**src/rtl/dump_pkg.sv**
```systemverilog
// Shared definitions for the post-halt memory dump engine.
// Holds the FSM state encoding, the halt instruction encodings (also used by
// the core's decoder) and the default pipeline-drain length.
package dump_pkg;

  localparam int unsigned INSTR_W = 16;

  // Halt is opcode 11100 with an all-zero or all-one operand field.
  localparam logic [INSTR_W-1:0] HALT_A = 16'hE000;
  localparam logic [INSTR_W-1:0] HALT_B = 16'hE7FF;

  localparam int unsigned DEF_DRAIN_CYCLES = 10;

  typedef enum logic [2:0] {
    ST_RUN   = 3'd0,
    ST_DRAIN = 3'd1,
    ST_READ  = 3'd2,
    ST_WAIT  = 3'd3,
    ST_OUT   = 3'd4,
    ST_DONE  = 3'd5
  } dump_state_t;

  // True when a fetched word matches either halt encoding.
  function automatic logic is_halt(input logic [INSTR_W-1:0] word,
                                   input logic [INSTR_W-1:0] enc_a,
                                   input logic [INSTR_W-1:0] enc_b);
    return (word == enc_a) || (word == enc_b);
  endfunction

endpackage

```
**src/rtl/halt_dump_unit.sv**
```systemverilog
// Post-halt memory dump engine.
// Detects a halt instruction, waits for the pipeline to drain, then reads a
// latched address window from data memory and streams the words (optionally
// only the non-zero ones) out on a valid/ready port.
//
// Ports:
//   clk, reset            clock (rising edge), async active-low reset
//   instr, instr_valid    instruction in decode and its valid qualifier
//   win_lo, win_hi        inclusive dump window, sampled on halt detection
//   halt                  sticky; core freezes fetch while high
//   mem_req, mem_addr     data-memory read strobe and address
//   mem_rdata             read data, valid the cycle after mem_req
//   dump_valid/_addr/_data/_last, dump_ready   output stream
//   done                  sticky; dump complete
module halt_dump_unit
  import dump_pkg::*;
#(
  parameter int unsigned          ADDR_W       = 16,
  parameter int unsigned          DATA_W       = 16,
  parameter int unsigned          DRAIN_CYCLES = dump_pkg::DEF_DRAIN_CYCLES,
  parameter logic [INSTR_W-1:0]   HALT_A       = dump_pkg::HALT_A,
  parameter logic [INSTR_W-1:0]   HALT_B       = dump_pkg::HALT_B,
  parameter bit                   SKIP_ZERO    = 1'b1
) (
  input  logic               clk,
  input  logic               reset,
  input  logic [INSTR_W-1:0] instr,
  input  logic               instr_valid,
  input  logic [ADDR_W-1:0]  win_lo,
  input  logic [ADDR_W-1:0]  win_hi,
  output logic               halt,
  output logic               mem_req,
  output logic [ADDR_W-1:0]  mem_addr,
  input  logic [DATA_W-1:0]  mem_rdata,
  output logic               dump_valid,
  output logic [ADDR_W-1:0]  dump_addr,
  output logic [DATA_W-1:0]  dump_data,
  output logic               dump_last,
  input  logic               dump_ready,
  output logic               done
);

  localparam int unsigned CNT_W = (DRAIN_CYCLES < 2) ? 1 : $clog2(DRAIN_CYCLES + 1);

  // Reset synchroniser: assertion is immediate, release is aligned to clk.
  logic [1:0] rst_sync;
  logic       rst_n;

  always_ff @(posedge clk or negedge reset) begin
    if (!reset) begin
      rst_sync <= 2'b00;
    end else begin
      rst_sync <= {rst_sync[0], 1'b1};
    end
  end

  assign rst_n = rst_sync[1];

  dump_state_t       state, state_nxt;
  logic [CNT_W-1:0]  cnt, cnt_nxt;
  logic [ADDR_W-1:0] addr, addr_nxt;
  logic [ADDR_W-1:0] lo, lo_nxt;
  logic [ADDR_W-1:0] hi, hi_nxt;
  logic [DATA_W-1:0] hold_nxt;

  logic              halt_nxt;
  logic              done_nxt;
  logic              mem_req_nxt;
  logic [ADDR_W-1:0] mem_addr_nxt;
  logic              dump_valid_nxt;
  logic [ADDR_W-1:0] dump_addr_nxt;
  logic [DATA_W-1:0] dump_data_nxt;
  logic              dump_last_nxt;

  // State and datapath registers; outputs are registered from next-state values.
  always_ff @(posedge clk or negedge rst_n) begin
    if (!rst_n) begin
      state      <= ST_RUN;
      cnt        <= '0;
      addr       <= '0;
      lo         <= '0;
      hi         <= '0;
      halt       <= 1'b0;
      done       <= 1'b0;
      mem_req    <= 1'b0;
      mem_addr   <= '0;
      dump_valid <= 1'b0;
      dump_addr  <= '0;
      dump_data  <= '0;
      dump_last  <= 1'b0;
    end else begin
      state      <= state_nxt;
      cnt        <= cnt_nxt;
      addr       <= addr_nxt;
      lo         <= lo_nxt;
      hi         <= hi_nxt;
      halt       <= halt_nxt;
      done       <= done_nxt;
      mem_req    <= mem_req_nxt;
      mem_addr   <= mem_addr_nxt;
      dump_valid <= dump_valid_nxt;
      dump_addr  <= dump_addr_nxt;
      dump_data  <= dump_data_nxt;
      dump_last  <= dump_last_nxt;
    end
  end

  // Next-state and next-output logic.
  always_comb begin
    state_nxt = state;
    cnt_nxt   = cnt;
    addr_nxt  = addr;
    lo_nxt    = lo;
    hi_nxt    = hi;
    // dump_data doubles as the holding register for the word being offered.
    hold_nxt  = dump_data;

    unique case (state)
      ST_RUN: begin
        if (instr_valid && is_halt(instr, HALT_A, HALT_B)) begin
          state_nxt = ST_DRAIN;
          lo_nxt    = win_lo;
          hi_nxt    = win_hi;
          cnt_nxt   = CNT_W'(DRAIN_CYCLES);
        end
      end

      ST_DRAIN: begin
        // Leaving on the count of 1 gives exactly DRAIN_CYCLES cycles here.
        if (cnt <= CNT_W'(1)) begin
          cnt_nxt   = '0;
          addr_nxt  = lo;
          state_nxt = (lo <= hi) ? ST_READ : ST_DONE;
        end else begin
          cnt_nxt = cnt - CNT_W'(1);
        end
      end

      ST_READ: begin
        state_nxt = ST_WAIT;
      end

      ST_WAIT: begin
        hold_nxt = mem_rdata;
        if (SKIP_ZERO && (mem_rdata == '0)) begin
          if (addr == hi) begin
            state_nxt = ST_DONE;
          end else begin
            addr_nxt  = addr + ADDR_W'(1);
            state_nxt = ST_READ;
          end
        end else begin
          state_nxt = ST_OUT;
        end
      end

      ST_OUT: begin
        // End test precedes the increment so a window ending at the top
        // address never wraps.
        if (dump_valid && dump_ready) begin
          if (addr == hi) begin
            state_nxt = ST_DONE;
          end else begin
            addr_nxt  = addr + ADDR_W'(1);
            state_nxt = ST_READ;
          end
        end
      end

      ST_DONE: begin
        state_nxt = ST_DONE;
      end

      default: begin
        state_nxt = ST_RUN;
      end
    endcase

    halt_nxt       = (state_nxt != ST_RUN);
    done_nxt       = (state_nxt == ST_DONE);
    mem_req_nxt    = (state_nxt == ST_READ);
    mem_addr_nxt   = mem_req_nxt ? addr_nxt : '0;
    dump_valid_nxt = (state_nxt == ST_OUT);
    dump_addr_nxt  = dump_valid_nxt ? addr_nxt : '0;
    dump_data_nxt  = dump_valid_nxt ? hold_nxt : '0;
    dump_last_nxt  = dump_valid_nxt && (addr_nxt == hi_nxt);
  end

endmodule
```
**config.mk**
```make
export PLATFORM = asap7
export DESIGN_NAME = halt_dump_unit
export DESIGN_NICKNAME = d
export VERILOG_FILES = /design/src/rtl/dump_pkg.sv /design/src/rtl/halt_dump_unit.sv
export SDC_FILE = /design/constraint.sdc
export NUM_CORES = 1
export LEC_CHECK = 0
export BUFFER_PORTS_ARGS = -buffer_cell BUFx2_ASAP7_75t_R
export CORE_MARGIN = 1
export CORE_UTILIZATION = 45
export CORNER = WC
export DETAILED_ROUTE_END_ITERATION = 16
export PLACE_DENSITY = 0.68
export SYNTH_ARGS = -nofsm -noshare
export SYNTH_HDL_FRONTEND = slang
export SYNTH_SLANG_ARGS = --single-unit
```
**constraint.sdc**
```tcl
# times in ps, capacitances in fF
create_clock -name clk -period 1900 [get_ports clk]
set_clock_uncertainty 20 [all_clocks]
set_input_delay 0 -clock clk [delete_from_list [all_inputs] [get_ports clk]]
set_output_delay 0 -clock clk [all_outputs]
set_load 1 [all_outputs]
```
==> impl_metrics.ini, run 1 <==
[die]
num_io_pins = 121
die_h_um = 16.3
core_area_um2 = 200
start_util = 0.462
die_w_um = 16.3
die_area_um2 = 267
num_rows = 52

[setup_path]
worst-endpoint-required_ps = 1951
critPathLaunchType = register
worstPathCellList = XOR2x2 -> OR4x1 -> OR5x1 -> NOR3x1 -> OR3x1 -> INVx8 -> OR5x1 -> OA211x2 -> AOI22x1 -> AND4x1 -> AND5x2
crit_fanout = 34
cp-end-kind = register
crit_path_max_incr_delay_ps = 128
cp_common_cell = OR5x1
cp.arrival_ps = 956
critPathSlowestCell = DFFASRHQNx1
crit_type = register to register

[cells_and_area]
nFillCells = 1019
instances_no_fill = 1154
design_area_um2 = 122
area_growth_pct = 31.5
layout.nets = 1113
diodes = 0
drive_gt1_frac = 0.454

[placement]
place.gp.congestion = 0.596
portBuffers = 120
pre_cts_ws_ps = 1014
dp.final_hpwl_mm = 1.53
dp_cells = 938
place_area_um2 = 105

[sta]
setup-tns-final_ps = 0
layout_setup_ws_ps = 995
post-route-period-util = 0.476
slew_headroom = 0.294
tightest_slew_ps = 226
setup_viol = 0
drv_slew = 0
fmax_ghz = 1.11
final_hold_viol_count = 0
rsz0062_at_grt = false
period_needed_ps = 905

[synthesis]
synthTopCellsByArea = DFFASRHQNx1 45%, AO21x1 6.0%, INVx1 4.8%
synth_top_cell_by_area = DFFASRHQNx1
syn_area_per_cell_um2 = 0.142
syn_inst = 651
synth_most_common_cell = DFFASRHQNx1
ys_seq_area_frac = 0.451
yosys-top-cells-count = 110 x DFFASRHQNx1, 101 x INVx1, 63 x AO21x1
ys.flop_type = DFFASRHQNx1
ys_seq_elements = 110
synth_area_um2 = 92.5
synth_top_area_frac = 0.451
yosys_warnings = 1
synthArstFlopShare = 1.00
synth_cell_types = 42

[grt]
grt_pass1_vias = 6737
grt_pass1_wl_mm = 3.39
gr-total-overflow = 0
grt_max_degree = 57
grt_util_all_layers = 0.0998

[worst_hold_path]
hp-class = input port to register

[clocking]
max-clock-path-buffers = 2
ctsHoldBuffers = 192
post-cts-setup-buffers = 0
cts_tree = done
cts.repair.resized = 0
path_clk_slew_ps = 48
cts_root_buffer = BUFx4
numCtsBuffers = 9
clk_latency_ps = 100
cts_num_sinks = 110
cts_max_level = 3

[power]
finalPower_uw = 76.4
vdd_drop_max_v = 0.000308
power_density_nw_per_um2 = 628
p_leak_nw = 1490

[routing]
vias_per_cell = 6.42
vias = 7403
drc = 0
first_pass_iters = 4
drt_iter0_markers = 164
antenna_left = 0
wl_mm = 2.15
drt-wirelength-per-cell_um = 1.86

[run]
drv_cap = 0

[run_status]
outcome = complete, no violations
-- path summary, 6_finish.rpt --
| kind | cells past startpoint | endpoint | slack [ps] | startpoint |
|---|---|---|---|---|
| worst max-delay path | 11 | dump_last$_DFF_PN0_ | 995 | hi[11]$_DFF_PN0_ |
| min in group asynchronous | 8 | rst_sync[0]$_DFF_PN0_ | 18 | reset |
| worst min-delay path | 6 | lo[4]$_DFFE_PN0P_ | 6 | win_lo[4] |
| worst max register to register | 11 | dump_last$_DFF_PN0_ | 995 | hi[11]$_DFF_PN0_ |
| max in group asynchronous | 2 | state[0]$_DFF_PN0_ | 1561 | rst_sync[1]$_DFF_PN0_ |
| worst min register to register | 1 | rst_sync[1]$_DFF_PN0_ | 49 | rst_sync[0]$_DFF_PN0_ |
-- flip-flops by register name, summed over array words and instances, names as in the netlist --
name        count
cnt             4
mem_addr       16
dump_valid      1
dump_addr      16
done            1
halt            1
addr           16
dump_data      16
lo             16
rst_sync        2
hi             16
dump_last       1
mem_req         1
state           3
-- worst max-delay path: cells and delay by family, from the launching register on --
kind,cells,cell delay (ps)
compound gates,2,84
simple gates,7,519
buf+inv,1,62
flops,1,128
xor+xnor,1,58
-- stage by stage --
stage | utilization | hold slack (ps)
finish | 0.608 | 6.28
global route | 0.608 | 1.13
CTS | 0.605 | -8.41
detailed placement | 0.526 | -27.0
global placement | 0.526 | -27.2
floorplan | - | -48.2
-- per-layer routing --
layer | vias up | track usage | share of wire | wire length, µm
M2 | 3995 | 0.241 | 0.38 | 819
M3 | 525 | 0.196 | 0.47 | 1010
M4 | 69 | 0.0310 | 0.12 | 257
M1 | 2814 | - | - | -
M6 | 0 | 0 | 0 | 0
M5 | 0 | 0.0212 | 0.026 | 55
M7 | - | 0 | 0 | 0
-- layout by cell type, fill, tap and decap left out, types with 17 or more instances in the layout --
cell type,instances
DFFASRHQNx1,110
OA211x2,17
OR3x1,17
AND3x1,31
XNOR2x2,20
BUFx2,321
NAND2x1,18
XOR2x2,20
NOR2x1,46
AND2x2,40
OA21x2,17
AO21x1,63
TIEHIx1,111
INVx1,100
-- area by class of cell --
class | instances | area, µm² | share of cell area
multi-input combinational | 389 | 42.1 | 0.346
sequential | 110 | 41.7 | 0.343
timing repair buffer | 322 | 23.5 | 0.193
tie | 111 | 4.86 | 0.0399
inverter | 102 | 4.61 | 0.0379
tap | 104 | 3.03 | 0.0249
clock buffer | 12 | 1.50 | 0.0123
clock inverter | 4 | 0.321 | 0.00264
-- cells by family (layout without fill, tap and decap cells) --
| family | after synthesis | count (layout) | synth area share |
|---|---|---|---|
| and+or+nand+nor | 201 | 201 | 0.205 |
| buffers and inverters | 151 | 440 | 0.0933 |
| AOI/OAI and AO/OA | 138 | 138 | 0.165 |
| DFF | 110 | 110 | 0.451 |
| xor gates and xnor gates | 43 | 43 | 0.0751 |
| adders and majority gates | 7 | 7 | 0.00993 |
| other | 1 | 111 | 0.000473 |
-- where the power goes --
| group | total, mW | switching, mW | internal [mW] |
|---|---|---|---|
| Sequential | 0.0363 | 0.000260 | 0.0358 |
| Clock | 0.0298 | 0.0174 | 0.0124 |
| Combinational | 0.0102 | 0.00429 | 0.00473 |
Note: power is estimated with default switching activity, not from simulation.
==> run 2: changes to the inputs <==
==> constraint.sdc (replaced) <==
# times in ps, capacitances in fF
create_clock -name clk -period 918 [get_ports clk]
set_clock_uncertainty 20 [all_clocks]
set_input_delay 0 -clock clk [delete_from_list [all_inputs] [get_ports clk]]
set_output_delay 0 -clock clk [all_outputs]
set_load 1 [all_outputs]
==> impl_metrics.ini, run 2 (synthesis results as in run 1) <==
[run_status]
outcome = complete, no violations

[routing]
wl_mm = 2.24
route.m4.wl_um = 238
vias_per_cell = 6.40
antenna_left = 0
drc = 0
first_pass_iters = 4
wl_m2_um = 838
drt_iter0_markers = 266
drt-wirelength-per-cell_um = 1.91
wl_m3_mm = 1.09
vias = 7486

[sta]
rsz0062_at_grt = false
drv_slew = 0
post-route-period-util = 0.946
setup-tns-final_ps = 0
fmax_ghz = 1.15
period_needed_ps = 868
tightest_slew_ps = 258
slew_headroom = 0.193
layout_setup_ws_ps = 49.9
final_hold_viol_count = 0
setup_viol = 0

[power]
vdd_drop_max_v = 0.000684
clkPwrFrac = 0.390
p_int_uw = 105
power_density_nw_per_um2 = 1270
pwr-share-comb = 0.131
finalPower_uw = 156
seqPwrFrac = 0.479
p_sw_uw = 50.0
p_leak_nw = 1510
p_sw_frac = 0.320

[grt]
gr-usage-m4 = 0.0338
gr-usage-m3 = 0.199
gr-total-overflow = 0
grt_pass1_vias = 6771
grt_max_degree = 67
grt_util_all_layers = 0.102
m2_usage = 0.235
grt_busiest_layer = M2
grt_pass1_wl_mm = 3.41

[setup_path]
crit_fanout = 34
cp-end-kind = register
worst-endpoint-required_ps = 972
critPathLaunchType = register
crit_type = register to register
cp.arrival_ps = 922

[die]
core_area_um2 = 200
die_w_um = 16.3
start_util = 0.462
num_io_pins = 121
num_rows = 52
die_h_um = 16.3
die_area_um2 = 267

[cells_and_area]
drive_gt1_frac = 0.462
utilization = 0.615
layout.nets = 1129
diodes = 0
layout_commonest_cell = BUFx2
area_growth_pct = 33.1
nFillCells = 1023
final_cell_mix = 336 x BUFx2, 111 x TIEHIx1, 110 x DFFASRHQNx1

[clocking]
cts.repair.resized = 0
cts_tree = done
cts_root_buffer = BUFx4
post-cts-setup-buffers = 0
numCtsBuffers = 9
cts_num_sinks = 110
clk_latency_ps = 104
max-clock-path-buffers = 2
path_clk_slew_ps = 53
cts_max_level = 3

[placement]
place.gp.congestion = 0.600
dp.final_hpwl_mm = 1.53
pre_cts_ws_ps = 65.0
portBuffers = 120

[run]
drv_cap = 0

[worst_hold_path]
hp-class = input port to register
[run 2: cell types whose count changed in the layout (fill, tap and decap cells not counted)]
cell and change:
BUFx3 +2, INVx6 +1, BUFx5 -1, BUFx2 +15, BUFx10 -2, CKINVDCx5p33 +2, INVx3 -3, INVx4 +1
INVx5 +1
[run 2: final cells by class]
cell class	instances	area, µm²	share of cell area
well taps	104	3.03	0.0246
clock inverters	6	1.05	0.00853
clock buffers	10	1.09	0.00888
multi-input cells	389	42.1	0.342
repair buffers	338	24.7	0.200
tie cells	111	4.86	0.0394
inverters	102	4.61	0.0374
flip-flops and latches	110	41.7	0.339
[run 2: power groups by stage]
stage	Clock [mW]	Combinational (mW)	Sequential, mW
4_1_cts	0.0614	0.0192	0.0749
5_1_grt	0.0649	0.0217	0.0749
3_5_place_dp	0	0.0121	0.0775
2_1_floorplan	0	0.00723	0.0777
3_3_place_gp	0	0.0120	0.0775
6_report	0.0610	0.0205	0.0749
[run 2: timing repair]
action                                  in CTS  in global routing
hold buffers                               193                 16
hold endpoints to repair                    52                 17
endpoints found under the setup margin       0                  0
[run 2: worst paths after layout]
| check | startpoint | endpoint | slack [ps] | depth (start not counted) |
|---|---|---|---|---|
| min in group asynchronous | reset | rst_sync[1]$_DFF_PN0_ | 17 | 8 |
| max in group asynchronous | rst_sync[1]$_DFF_PN0_ | dump_addr[10]$_DFF_PN0_ | 564 | 2 |
| hold reg to reg | rst_sync[0]$_DFF_PN0_ | rst_sync[1]$_DFF_PN0_ | 47 | 1 |
| hold / removal | win_lo[5] | lo[5]$_DFFE_PN0P_ | 4 | 6 |
| setup reg to reg | hi[11]$_DFF_PN0_ | dump_last$_DFF_PN0_ | 50 | 12 |
| setup / recovery | hi[11]$_DFF_PN0_ | dump_last$_DFF_PN0_ | 50 | 12 |
[run 2: layer usage]
layer | share of wire | vias up
M1 | - | 2846
M2 | 0.37 | 4080
M3 | 0.49 | 489
M4 | 0.11 | 71
M5 | 0.031 | 0
M6 | 0 | 0
M7 | 0 | -
[run 2: critical path, cell delays in order, from the launching register on]
cell,delay (ps)
DFFASRHQNx1,128
XOR2x2,57
OR4x1,59
OR5x1,94
BUFx2,54
NOR3x1,24
OR3x1,77
INVx8,47
OR5x1,76
OA211x2,60
AOI22x1,23
AND4x1,52
AND5x2,60
[run 2: through the flow]
stage	instances	hold WS (ps)	cell area [µm²]
final	1170	4.31	123
after global routing	1170	0.0531	123
after CTS	1154	-16.8	122
after detailed placement	945	-27.1	106
after global placement	945	-27.3	106
after floorplan	761	-48.2	97.3
==> run 3: changes to the inputs <==
--- a/config.mk
+++ b/config.mk
@@ -6,6 +6,7 @@
 export NUM_CORES = 1
 export LEC_CHECK = 0
 export BUFFER_PORTS_ARGS = -buffer_cell BUFx2_ASAP7_75t_R
+export CORE_ASPECT_RATIO = 1.1
 export CORE_MARGIN = 1
 export CORE_UTILIZATION = 45
 export CORNER = WC
==> impl_metrics.ini, run 3 (synthesis results as in run 1) <==
[grt]
gr-total-overflow = 0
grt_pass1_wl_mm = 3.34
grt_max_degree = 58
grt_util_all_layers = 0.0983
grt_pass1_vias = 6706

[worst_hold_path]
hp-class = input port to register

[sta]
post-route-period-util = 0.929
tightest_slew_ps = 236
setup_viol = 0
rsz0062_at_grt = false
fmax_ghz = 1.17
final_hold_viol_count = 0
setup-tns-final_ps = 0
holdWs_ps = 4.37
drv_slew = 0
period_needed_ps = 853
slew_headroom = 0.262

[die]
die_h_um = 17.0
start_util = 0.458
core_area_um2 = 202
num_rows = 55
die_w_um = 15.7
num_io_pins = 121
die_area_um2 = 267

[clocking]
cts_root_buffer = BUFx4
numCtsBuffers = 9
cts_num_sinks = 110
path_clk_slew_ps = 51
clk_latency_ps = 101
cts_max_level = 3
post-cts-setup-buffers = 0
cts_tree = done
max-clock-path-buffers = 2

[cells_and_area]
utilization = 0.607
diodes = 0
drive_gt1_frac = 0.458
seq_area_um2 = 41.7
area_growth_pct = 32.7
final_cell_mix = 327 x BUFx2, 111 x TIEHIx1, 110 x DFFASRHQNx1
layout.nets = 1120
nFillCells = 1044
design_area_um2 = 123
multi_input_area_um2 = 42.1
layout_commonest_cell = BUFx2

[placement]
dp.final_hpwl_mm = 1.52
place.gp.congestion = 0.597
portBuffers = 120
place_area_um2 = 106

[setup_path]
cp-end-kind = register
crit_type = register to register
cp.arrival_ps = 906
worst-endpoint-required_ps = 971
crit_fanout = 34
critPathLaunchType = register

[routing]
drc = 0
first_pass_iters = 4
wl_mm = 2.17
vias_per_cell = 6.28
drt_iter0_markers = 153
vias = 7328
antenna_left = 0
drt-wirelength-per-cell_um = 1.86

[power]
vdd_drop_max_v = 0.000872
power_density_nw_per_um2 = 1260
finalPower_uw = 155
p_leak_nw = 1500

[run]
drv_cap = 0

[run_status]
outcome = complete, no violations
[run 3: cell types whose count changed in the layout (fill, tap and decap cells not counted)]
cell / previous run / this run
INVx4: 2 / 3
INVx5: 2 / 1
BUFx3: 2 / 1
BUFx2: 336 / 327
BUFx5: 0 / 1
BUFx8: 1 / 0
BUFx10: 0 / 1
[run 3: layout make-up]
type | count | area share
multi-input combinational | 389 | 0.343
clock inverter | 6 | 0.00844
tie | 111 | 0.0396
inverter | 102 | 0.0376
timing repair buffer | 329 | 0.196
sequential | 110 | 0.340
clock buffer | 10 | 0.00915
tap | 110 | 0.0261
[run 3: report_power, final]
group	internal (mW)	switching, mW
Sequential	0.0741	0.000538
Clock	0.0211	0.0389
Combinational	0.00997	0.00893
Total	0.105	0.0484
[run 3: metrics by stage]
| step | instances | setup WS (ps) |
|---|---|---|
| after floorplan | 761 | 158 |
| after global placement | 946 | 84.8 |
| after detailed placement | 946 | 76.3 |
| after CTS | 1155 | 69.5 |
| after global routing | 1167 | 47.1 |
| final | 1167 | 65.3 |
[run 3: critical path, stage by stage, from the launching register on]
cell         delay, ps
DFFASRHQNx1        132
XOR2x2              58
OR4x1               56
OR5x1              105
OA31x2              57
OR3x1               94
INVx8               52
OR4x1               39
AO21x1              45
XNOR2x1             39
AND5x1              65
AND5x2              60
[run 3: path summary, 6_finish.rpt]
| check | startpoint | to | slack, ps | cells after the start |
|---|---|---|---|---|
| min in group asynchronous | reset | rst_sync[0]$_DFF_PN0_ | 19 | 8 |
| hold reg to reg | rst_sync[0]$_DFF_PN0_ | rst_sync[1]$_DFF_PN0_ | 47 | 1 |
| max in group asynchronous | rst_sync[1]$_DFF_PN0_ | addr[14]$_DFF_PN0_ | 547 | 2 |
| setup reg to reg | addr[1]$_DFF_PN0_ | dump_last$_DFF_PN0_ | 65 | 11 |
| hold / removal | dump_ready | state[2]$_DFF_PN0_ | 4 | 6 |
| setup / recovery | addr[1]$_DFF_PN0_ | dump_last$_DFF_PN0_ | 65 | 11 |
[run 3: repair_timing]
item | CTS | global route
hold buffers | 193 | 12
setup endpoints to repair | 0 | 0
resized for setup | 0 | 0
endpoints found under the hold margin | 52 | 12
[run 3: layer usage]
layer  wire (µm)  GRT usage  share of wire
M7             0          0              0
M4           215     0.0248          0.099
M5            55     0.0221          0.025
M6             0          0              0
M3          1090      0.205           0.50
M2           805      0.227           0.37
